`src/rtl/perf_counter_bank.sv`:
```
// Performance-counter bank: per-channel event counters plus a cycle counter with watchdog,
// freeze-on-halt, sticky overflow flags and a one-cycle registered readout port.
module perf_counter_bank #(
  parameter int unsigned NUM_EVENTS = 6,
  parameter int unsigned CNT_W      = 32,
  parameter int unsigned SATURATE   = 1,
  parameter int unsigned WDOG_LIMIT = 100000,
  parameter int unsigned SEL_W      = $clog2(NUM_EVENTS + 1)
) (
  input  logic                  clk,
  input  logic                  rst_n,
  input  logic                  start,
  input  logic                  clear,
  input  logic                  stall,
  input  logic                  halt,
  input  logic [NUM_EVENTS-1:0] event_i,
  input  logic [SEL_W-1:0]      rd_sel,
  output logic [CNT_W-1:0]      rd_data,
  output logic [CNT_W-1:0]      cycle_cnt,
  output logic [NUM_EVENTS:0]   ovf,
  output logic                  running,
  output logic                  done,
  output logic                  timeout
);

  localparam int unsigned NumCnt = NUM_EVENTS + 1;
  localparam logic [CNT_W-1:0] WdogVal = CNT_W'(WDOG_LIMIT);

  typedef enum logic [1:0] {
    StIdle    = 2'd0,
    StRun     = 2'd1,
    StFrozen  = 2'd2,
    StTimeout = 2'd3
  } stateT;

  stateT stateQ, stateD;

  // Entry NUM_EVENTS is the cycle counter; it shares the overflow/saturate logic.
  logic [NUM_EVENTS:0][CNT_W-1:0] cntQ, cntD;
  logic [NUM_EVENTS:0]            ovfQ, ovfD, incEn;
  logic [CNT_W-1:0]               rdDataQ, rdDataD;

  always_comb begin
    stateD = stateQ;
    cntD   = cntQ;
    ovfD   = ovfQ;
    incEn  = '0;
    if (clear) begin
      cntD = '0;
      ovfD = '0;
      if (stateQ != StRun) stateD = StIdle;
    end else begin
      unique case (stateQ)
        StIdle: begin
          if (start) stateD = StRun;
        end
        StRun: begin
          incEn = {1'b1, event_i & {NUM_EVENTS{~stall}}};
          for (int unsigned i = 0; i < NumCnt; i++) begin
            if (incEn[i]) begin
              if (&cntQ[i]) begin
                ovfD[i] = 1'b1;
                if (SATURATE == 0) cntD[i] = '0;
              end else begin
                cntD[i] = cntQ[i] + 1'b1;
              end
            end
          end
          // Halt takes precedence over a watchdog hit on the same edge.
          if (halt) begin
            stateD = StFrozen;
          end else if ((WDOG_LIMIT != 0) && (cntD[NUM_EVENTS] == WdogVal)) begin
            stateD = StTimeout;
          end
        end
        StFrozen, StTimeout: begin
        end
      endcase
    end
  end

  // Readout uses pre-update values so it reflects the counters as they stood this cycle.
  always_comb begin
    rdDataD = '0;
    for (int unsigned i = 0; i < NumCnt; i++) begin
      if (rd_sel == SEL_W'(i)) rdDataD = cntQ[i];
    end
  end

  always_ff @(posedge clk) begin
    if (!rst_n) begin
      stateQ  <= StIdle;
      cntQ    <= '0;
      ovfQ    <= '0;
      rdDataQ <= '0;
    end else begin
      stateQ  <= stateD;
      cntQ    <= cntD;
      ovfQ    <= ovfD;
      rdDataQ <= rdDataD;
    end
  end

  assign rd_data   = rdDataQ;
  assign cycle_cnt = cntQ[NUM_EVENTS];
  assign ovf       = ovfQ;
  assign running   = (stateQ == StRun);
  assign done      = (stateQ == StFrozen) || (stateQ == StTimeout);
  assign timeout   = (stateQ == StTimeout);

endmodule

```
`config.mk`:
```
export PLATFORM = ihp-sg13g2
export DESIGN_NAME = perf_counter_bank
export DESIGN_NICKNAME = d
export VERILOG_FILES = /design/src/rtl/perf_counter_bank.sv
export SDC_FILE = /design/constraint.sdc
export NUM_CORES = 1
export LEC_CHECK = 0
export ABC_AREA = 1
export BUFFER_PORTS_ARGS = -buffer_cell sg13g2_buf_2
export CORE_ASPECT_RATIO = 1.25
export CORE_UTILIZATION = 50
export CTS_BUF_LIST = sg13g2_buf_16
export DETAILED_ROUTE_END_ITERATION = 16
export GPL_TIMING_DRIVEN = 1
export PLACE_DENSITY_LB_ADDON = 0.3
export REMOVE_ABC_BUFFERS = 1
export SYNTH_ARGS = -nofsm -noshare
export SYNTH_HDL_FRONTEND = slang
export SYNTH_SLANG_ARGS = --single-unit
export TNS_END_PERCENT = 20
```
`constraint.sdc`:
```
create_clock -name clk -period 4.45 [get_ports clk]
set_input_delay 0.445 -clock clk [delete_from_list [all_inputs] [get_ports clk]]
set_output_delay 0.445 -clock clk [all_outputs]
set_load 0.005 [all_outputs]
```
==> metrics, run 1 <==
unrepaired setup endpoints after global routing=false; Core Util, Final=60.4%; Final Hold Fails=0; Critical Path RT=4.58 ns; I/O Pins=89; Post-Route Setup TNS=0 ns; CP arrival=3.47 ns; dpl ws=1.25 ns; CTS root buffer=buf_16; Die H=288 um; Slew @ Worst Pin=0.482 ns; CTS Buffer Depth=3; register area=13000 um^2; fin crit period=3.34 ns; Synth area leaders=dfrbpq_1 51%, nor2_1 9.2%, nor3_1 6.5%; number of global-route vias before repair=12600; CTS tree=done; full die area=68600 um^2; synthesized area=25700 um^2; Starting Density=51.0%; status=finished, final reports clean; Final Cycle Share=75.1%; Pleak=1380 nW; placed inst area=28200 um^2; Netlist cell types=33; crit-path max FO=8; Mapped Avg Cell Area=14.5 um^2; final setup violation count=0; final wirelength=59.5 mm; DRT Pass-1 Iters=5; # fillers=2679; final critical-path setup slack=1.11 ns; CTS buffer count=43; nature of the critical path startpoint=flip-flop; tap cell count=0; total number of vias=13100; fin. max-slew vios=0; Slew HR=80.8%; Die X=238 um; fmax=299 MHz; PostCTS Resize Cnt=0; layout cell share with drive strength beyond 1=7.84%; later-pin clock latency in the skew report=0.26 ns; TritonCTS Sinks=265; first-pass GRT wire length=90.3 mm; top cells by count, synth=327 x nor2_1, 265 x dfrbpq_1, 225 x inv_1, 183 x nor3_1, 158 x nand2_1; drc violations=0; design area=30500 um^2; most area-hungry cell type in the Yosys netlist=dfrbpq_1; WS Path Type=reg2reg; Yosys reg bits=265; area of the multi-input gates=10600 um^2; Max VDD drop=4.92 mV; # rows=66; initial drt markers=935; share of the synthesized area in the top cell type=50.5%; input/output buffers=88; CTS clock-pin slew for the worst setup and hold paths=0.02 ns; HPWL after DPL=47.5 mm; power per standard cell area=193 nW/um^2; Setup Fix Bufs, Post-CTS=0; Final ANT Viol Nets=0; Yosys warnings=1; # hold bufs at CTS=0; main flop type after synthesis=dfrbpq_1; GRT Util Overall=11.3%; total power=0.00587 W; largest net degree at the start of global routing=9; GRT overflow=0; Max Cap Violations=0; post-DR vias/cell=6.08; sequential share of the synthesized area=50.5%; Placer Congestion=0.525; worst hold path class=reg2reg; Core ar.=50400 um^2; NumNets Final=2165; pins over their fanout limit=0; Area Growth Syn to Fin=18.6%; CTS H-Tree Depth=3; Post-Route Skew=0.00686 ns; # diodes=0; Cells after Synth=1771; Worst setup EP type=flip-flop; wire per inst=27.6 um; antenna violations before repair=0; most common cell in the netlist=nor2_1
-- critical path, cell delays in order (launching register included) --
cell	delay, ns
dfrbpq_1	0.21
nand2_1	0.10
nor2_2	0.09
nand2_2	0.08
nor2_2	0.09
nand2_2	0.07
nor2_2	0.10
nand4_1	0.20
nor4_2	0.19
nand4_1	0.19
nor2_2	0.10
nand3_1	0.15
nor2_2	0.10
nand3_1	0.12
nor2_2	0.08
nand3_1	0.09
nor3_2	0.13
nand3_1	0.23
nand2_1	0.22
buf_1	0.23
buf_1	0.23
o21ai_1	0.10
a21oi_1	0.09
-- final timing paths --
path,start,to,slack [ns],cells past startpoint
setup / recovery,cntQ[0]$_SDFFE_PP0P_,cntQ[12]$_SDFFE_PP0P_,1.11,22
hold / removal,ovf[4]$_SDFFE_PP0P_,ovf[4]$_SDFFE_PP0P_,0.29,2
setup reg to reg,cntQ[0]$_SDFFE_PP0P_,cntQ[12]$_SDFFE_PP0P_,1.11,22
hold reg to reg,ovf[4]$_SDFFE_PP0P_,ovf[4]$_SDFFE_PP0P_,0.29,2
-- layout by cell type (no fill, tap or decap), drive strengths merged, types with 3 or more instances in the layout --
cell and n:
nand3b 5, xor2 4, nor4 28, xnor2 30, a22oi 34, nand4 38
nand3 66, nand2b 5, dfrbpq 265, tiehi 265, and3 11, a21oi 100
buf 223, o21ai 47, inv 227, nor2 335, nor3 190, a21o 3
nand2 168, nor2b 35, a221oi 54, and2 21
-- where the power goes --
group          switching, W  internal (W)
logic              0.000154     0.0000480
clock network      0.000760       0.00163
registers         0.0000212       0.00326
total              0.000935       0.00494
-- cells by family after synthesis --
logic type / after synthesis / synth area share [%]
AND/OR/NAND/NOR: 904 / 29.7
buffers and inverters: 329 / 8.02
flip-flops: 265 / 50.5
AO/OA/AOI/OAI: 238 / 9.83
XOR/XNOR: 34 / 1.92
other: 1 / 0.0282
-- sequential cells by signal, indices dropped and copies added, names as in the netlist --
name       flops
cycle_cnt     32
ovf            7
stateQ         2
cntQ         192
rd_data       32
-- through the flow --
step                hold WS (ns)  instances
floorplan                  0.269       1932
CTS                        0.297       2156
global placement           0.277       2105
detailed placement         0.292       2105
global route               0.311       2156
finish                     0.291       2156
-- final cells by class --
| cell class | count | share of cell area, % |
|---|---|---|
| clock buffer | 50 | 7.44 |
| clock inverter | 1 | 0.0179 |
| inverter | 226 | 4.04 |
| multi-input combinational | 1176 | 34.9 |
| sequential | 265 | 42.6 |
| tie | 265 | 6.31 |
| timing repair buffer | 173 | 4.65 |
-- layer usage --
layer   global-route usage, %  vias up  routed length [um]
Metal5                      0        -                  40
Metal4                  0.620        8                4280
Metal3                   17.5      569               26200
Metal2                   28.3     5916               29100
Metal1                      -     6615                   -
No activity file was read; power rests on OpenSTA's default activity.
==> run 2: changes to the inputs <==
ABC_AREA = 0   (was 1)
clock period = 2.9 ns   (was 4.45 ns; I/O delays follow)
==> run 2 against run 1 <==
Net effect:
- maximum frequency grew 65%
- combinational power grew 12%
- cell count shrank 4.8%
- clock-buffer cell count is the same
- clock skew grew 0.0040 ns
- sequential power grew 51%
- clock power grew 54%
- largest cell class is now multi-input combinational cells
- highest routed layer unchanged
==> metrics, run 2 <==
Max Cap Violations=0 (unchanged); share of the synthesized area in the top cell type=44.2% (-6.3 points); Max VDD drop=2.72 mV (-45%); Starting Density=50.6% (-0.40 points); GRT overflow=0 (unchanged); Cells after Synth=1863 (+5.2%); sw frac=15.0% (-0.89 points); tap cell count=0 (unchanged); first-pass GRT wire length=91.4 mm (+1.2%); final setup violation count=0 (unchanged); total power=0.00886 W (+51%); Pleak=1770 nW (+28%); Area Growth Syn to Fin=9.84%; DRT Pass-1 Iters=5 (unchanged); CTS root buffer=buf_16; # rows=71 (+7.6%); max incr delay on CP=0.70 ns (+0.47 ns); CTS buffer count=43 (unchanged); PostCTS Resize Cnt=0 (unchanged); max FFs per register=192 (unchanged); sequential share of the synthesized area=44.2% (-6.3 points); Worst setup EP type=flip-flop; HP Start=rst_n; # diodes=0 (unchanged); CP arrival=2.16 ns (-1.31 ns); fin. max-slew vios=0 (unchanged); final non-filler cell total=2053 (-4.8%); Die H=306 um (+6.1%); GRT Util Overall=10.3% (-0.95 points); crit-path max FO=8 (unchanged); most common cell in the netlist=dfrbpq_1; Post-Route Skew=0.0109 ns (+0.00405 ns); NumNets Final=2062 (-4.8%); initial drt markers=950 (+1.6%); unrepaired setup endpoints after global routing=false; WS Path Type=reg2reg; fmax=494 MHz (+65%); status=finished, final reports clean; Placer Congestion=0.522 (-0.57%); Pint=0.00753 W (+53%); crit path from=cntQ[42]$_SDFFE_PP0P_; Gate power share=2.5% (-0.9 points); Yosys reg bits=265 (unchanged); Net Sw Power=0.00133 W (+42%); Critical Path RT=3.04 ns (-1.54 ns); Setup Fix Bufs, Post-CTS=0 (unchanged); Final Hold Fails=0 (unchanged); drc violations=0 (unchanged); CTS H-Tree Depth=3 (unchanged); reg2reg start=cntQ[42]$_SDFFE_PP0P_; number of global-route vias before repair=12400 (-1.7%); pins over their fanout limit=0 (unchanged); Netlist cell types=38 (+15%); input/output buffers=88 (unchanged); top cells by count, synth=265 x dfrbpq_1, 242 x nor2_1, 209 x buf_1, 107 x xor2_1, 104 x nand3_1; Post-Route Setup TNS=0 ns (unchanged); final wirelength=61.2 mm (+2.8%); nature of the critical path startpoint=flip-flop; dpl ws=0.903 ns (-0.342 ns); full die area=77100 um^2 (+12%); post-DR vias/cell=6.47 (+6.4%); main flop type after synthesis=dfrbpq_1; HPWL after DPL=48.8 mm (+2.7%); wire per inst=29.8 um (+7.9%); cell mode on critical path=nand4_1; Seq pwr share=56.0% (+0.2 points); most frequent cells in the layout=265 x dfrbpq_1, 265 x tiehi, 242 x nor2_1, 107 x xor2_1, 107 x buf_1; critical path's top delay family=simple AND/OR/NAND/NOR gates; worst hold path class=in2reg; CP Cell Sequence=nand4_1, or3_1, nor4_1, nand4_1, xor2_1, nor2_1; Die X=252 um (+5.9%); power per standard cell area=275 nW/um^2 (+43%); Mapped Avg Cell Area=15.8 um^2 (+8.7%); later-pin clock latency in the skew report=0.27 ns (about the same); Final ANT Viol Nets=0 (unchanged); TritonCTS Sinks=265 (unchanged); CTS Buffer Depth=3 (unchanged); fin crit period=2.02 ns (-1.32 ns); Yosys warnings=1 (unchanged); Cells after DPL=2002 (-4.9%); clock network power share=41.5% (+0.7 points); Biggest register=cntQ; Slew @ Worst Pin=0.874 ns (+0.392 ns); antenna violations before repair=0 (unchanged); most area-hungry cell type in the Yosys netlist=dfrbpq_1; largest net degree at the start of global routing=9 (unchanged); CTS tree=done; I/O Pins=89 (unchanged); synthesized area=29400 um^2 (+14%); worst path bufs/invs=0 (-2); final critical-path setup slack=0.876 ns (-0.234 ns); Synth area leaders=dfrbpq_1 44%, nor2_1 6.0%, xor2_1 5.3%; CTS clock-pin slew for the worst setup and hold paths=0.03 ns (about the same); layout cell share with drive strength beyond 1=7.89% (+0.052 points); slowest CP cell=nor4_1; Core Util, Final=55.5% (-4.9 points); Final Cycle Share=69.8% (-5.3 points); Slew HR=65.1% (-16 points); # hold bufs at CTS=0 (unchanged); total number of vias=13300 (+1.3%); Core ar.=58100 um^2 (+15%)
-- run 2: changes by cell type after synthesis, sizes merged, moves of 40 or more --
cell	delta
inv	-167
and2	+54
mux2	+51
a221oi	-40
buf	+218
nor2	-93
nand2	-85
nor3	-135
nand4	+42
xor2	+103
-- run 2: power groups by stage --
stage	logic, W	registers [W]	clock network [W]
final	0.000226	0.00496	0.00368
after global routing	0.000249	0.00496	0.00384
after CTS	0.000218	0.00496	0.00370
after global placement	0.000217	0.00500	0
after detailed placement	0.000218	0.00500	0
after floorplan	0.000116	0.00500	0
-- run 2: logic make-up (layout without fill, tap and decap cells) --
family	after synthesis	in the layout	synth area share (%)
other	1	265	0.0247
DFF	265	265	44.2
muxes	65	65	4.97
and+or+nand+nor	796	796	25.3
xor gates and xnor gates	161	161	7.96
buffers and inverters	380	306	10.9
AOI/OAI and AO/OA	195	195	6.64
-- run 2: final cells by class --
class,instances,area (um^2)
multi-input cells,1217,13200
fillers,3153,25800
tie cells,265,1920
flip-flops and latches,265,13000
repair buffers,196,1580
inverters,59,327
clock buffers,50,2270
clock inverters,1,5.44
-- run 2: worst paths after layout --
kind                            slack (ns)                endpoint  cells after the start
worst max-delay path                  0.88   cntQ[61]$_SDFFE_PP0P_                      6
worst min-delay path                  0.26  rd_data[30]$_SDFF_PN0_                      2
worst max register to register        0.88   cntQ[61]$_SDFFE_PP0P_                      6
worst min register to register        0.28     ovf[5]$_SDFFE_PP0P_                      2
-- run 2: per-stage QoR --
| step | hold WS [ns] | instance area, um^2 |
|---|---|---|
| 5_1_grt | 0.220 | 32300 |
| 4_1_cts | 0.231 | 32300 |
| 3_3_place_gp | 0.276 | 30000 |
| 2_1_floorplan | 0.269 | 28400 |
| 3_5_place_dp | 0.279 | 30000 |
| 6_report | 0.258 | 32300 |
-- run 2: layer usage --
| metal | vias to the layer above | part of all wire, % | routed length [um] | global-route usage, % |
|---|---|---|---|---|
| Metal5 | - | 0.023 | 14 | 0 |
| Metal4 | 6 | 8.1 | 4980 | 1.04 |
| Metal3 | 599 | 42 | 25500 | 15.1 |
| Metal2 | 6126 | 50 | 30700 | 26.3 |
| Metal1 | 6547 | - | - | - |
==> run 3: changes to the inputs <==
ABC_AREA = 1   (was 0)
clock period = 1.9 ns   (was 2.9 ns; I/O delays follow)
==> run 3 against run 2 <==
Net effect:
- the flow now finishes with violations (negative setup slack)
- first-iteration DRC count increased by 56%
- critical path depth increased by 14
- sequential power increased by 54%
- maximum frequency decreased by 27%
- wire length increased by 22%
- die area decreased by 11%
- sequential cell count unchanged
==> metrics, run 3 (synthesis gave the netlist of run 1 again) <==
fmax=363 MHz (-27%); commonest non-fill, non-tap cell in the layout=buf_1; Pint=0.0117 W (+55%); CTS Buffer Depth=3 (unchanged); WS Path Type=reg2reg; Worst setup EP type=flip-flop; area of the multi-input gates=11900 um^2 (-9.7%); Pleak=1110 nW (-37%); full die area=68600 um^2 (-11%); # rows=66 (-7.0%); Die H=288 um (-5.7%); Slew @ Worst Pin=0.312 ns (-0.562 ns); register area=13000 um^2 (+0.14%); input/output buffers=88 (unchanged); sw frac=16.5% (+1.4 points); layout cell share with drive strength beyond 1=20.3% (+12 points); failing checks=negative setup slack; Final Cycle Share=145% (+75 points); final setup violation count=226 (+226); pins over their fanout limit=0 (unchanged); CTS H-Tree Depth=3 (unchanged); tap cell count=0 (unchanged); Post-Route Setup TNS=-95.46 ns (-95.46 ns); antenna violations before repair=0 (unchanged); post-DR vias/cell=5.98 (-7.6%); Hold Path Cell Cnt=3 (+1); fin. max-slew vios=0 (unchanged); Reg2Reg Depth=20 (+14); # fillers=2184 (-31%); Hold Crit Endpoint=stateQ[1]$_SDFFE_PN0P_; Final ANT Viol Nets=0 (unchanged); I/O Pins=89 (unchanged); most frequent cells in the layout=529 x buf_1, 265 x tiehi, 255 x dfrbpq_1, 228 x nor2_1, 204 x inv_1; largest net degree at the start of global routing=9 (unchanged); GRT Util Overall=13.7% (+3.4 points); Max Cap Violations=0 (unchanged); Seq pwr share=54.7% (-1.3 points); Starting Density=51.0% (+0.40 points); initial drt markers=1478 (+56%); reg2reg start=cntQ[100]$_SDFFE_PP0P_; Gate power share=5.0% (+2.5 points); CP arrival=2.88 ns (+0.72 ns); clock network power share=40.3% (-1.2 points); wire per inst=27.6 um (-7.3%); Slew HR=87.6% (+22 points); CTS clock-pin slew for the worst setup and hold paths=0.03 ns (about the same); HP Start=rst_n; HPWL after DPL=53.0 mm (+8.5%); Final Hold Fails=0 (unchanged); NumNets Final=2707 (+31%); GRT overflow=0 (unchanged); first-pass GRT wire length=110 mm (+20%); # diodes=0 (unchanged); crit-path max FO=3 (-5); TritonCTS Sinks=265 (unchanged); Core ar.=50400 um^2 (-13%); Critical Path RT=2.03 ns (-1.01 ns); CTS tree=done; nature of the critical path startpoint=flip-flop; DRT Pass-1 Iters=5 (unchanged); Max VDD drop=10.4 mV (+280%); worst hold path class=in2reg; final wirelength=74.5 mm (+22%); CTS buffer count=43 (unchanged); Die X=238 um (-5.6%); Core Util, Final=72.7% (+17 points); Placer Congestion=0.524 (+0.40%); max FFs per register=192 (unchanged); status=complete, but fails checks; Biggest register=cntQ; power per standard cell area=382 nW/um^2 (+39%); total number of vias=16100 (+21%); number of global-route vias before repair=15200 (+22%); Area Growth Syn to Fin=42.7%; later-pin clock latency in the skew report=0.26 ns (about the same); drc violations=0 (unchanged); Net Sw Power=0.00231 W (+73%); Post-Route Skew=0.00496 ns (-0.00595 ns); final critical-path setup slack=-0.856 ns (-1.73 ns); R2R Path End=cntQ[110]$_SDFFE_PP0P_; fin crit period=2.76 ns (+0.732 ns); CTS root buffer=buf_16; unrepaired setup endpoints after global routing=true; R2R Setup Slk=-0.86 ns (-1.73 ns)
run 3: changes by cell type in the layout (fill, tap and decap cells not counted), sizes merged, moves of 85 or more:
cell,delta
buf,+519
inv,+167
nand2,+85
nor2,+93
nor3,+135
xor2,-103
run 3: layer usage:
metal	up-vias	part of all wire, %	track usage [%]	routed length [um]
Metal2	7299	49	35.3	36500
Metal4	30	12	2.19	8600
Metal5	-	0.46	0	344
Metal1	7736	-	-	-
Metal3	1059	39	19.3	29100
run 3: how the worst max path moves through the flow:
stage	from	end	slack (ns)	cells after the start
after floorplan	rst_n	cntQ[94]$_SDFFE_PP0P_	-2.18	5
after global placement	cntQ[0]$_SDFFE_PP0P_	cntQ[2]$_SDFFE_PP0P_	-0.62	23
after detailed placement	cntQ[130]$_SDFFE_PP0P_	cntQ[157]$_SDFFE_PP0P_	-0.72	21
after CTS	cntQ[64]$_SDFFE_PP0P_	cntQ[93]$_SDFFE_PP0P_	-0.58	20
after global routing	cntQ[0]$_SDFFE_PP0P_	cntQ[8]$_SDFFE_PP0P_	-0.99	23
final	cntQ[100]$_SDFFE_PP0P_	cntQ[110]$_SDFFE_PP0P_	-0.86	20
run 3: worst max-delay path, stage by stage (launching register included):
cell and delay, ns:
dfrbpq_2 0.20, inv_4 0.03, nor4_2 0.19, nand3_1 0.16, nor2b_1 0.12, nand3_1 0.15, nor3_2 0.16, nand4_1 0.24
nor3_2 0.15, nand3_1 0.16, nor3_2 0.13, inv_2 0.05, nor3_2 0.08, inv_2 0.05, nor4_2 0.17, nand2_2 0.10
buf_2 0.11, buf_2 0.10, nand4_1 0.07, nand2_1 0.11, a21oi_1 0.09
run 3: stage by stage:
step | cell area (um^2) | total power (W) | setup WS (ns) | cells | hold WS (ns)
floorplan | 26800 | 0.00797 | -2.18 | 1932 | 0.269
global placement | 31200 | 0.00830 | -0.616 | 2458 | 0.287
detailed placement | 31200 | 0.00831 | -0.715 | 2458 | 0.288
CTS | 35800 | 0.0139 | -0.580 | 2704 | 0.0800
global route | 36700 | 0.0143 | -0.994 | 2698 | 0.0843
finish | 36700 | 0.0140 | -0.856 | 2698 | 0.105
run 3: layout make-up:
| class | instances | area share (%) |
|---|---|---|
| clock buffers | 50 | 6.18 |
| clock inverters | 1 | 0.0148 |
| flip-flops and latches | 265 | 35.4 |
| repair buffers | 715 | 17.1 |
| multi-input cells | 1176 | 32.5 |
| tie cells | 265 | 5.24 |
| inverters | 226 | 3.52 |
run 3: power by group through the flow:
stage          registers (W)  clock network (W)  logic [W]
5_1_grt              0.00765            0.00586   0.000765
2_1_floorplan        0.00771                  0   0.000258
3_3_place_gp         0.00771                  0   0.000584
3_5_place_dp         0.00771                  0   0.000594
6_report             0.00765            0.00565   0.000702
4_1_cts              0.00765            0.00562   0.000636
run 3: timing repair:
item | in CTS | in global routing
gates resized for setup | 167 | 178
endpoints found under the setup margin | 232 | 232
pin swaps | 62 | 93
cloned | 0 | 0
setup buffers | 201 | 53
hold buffers | 0 | 0
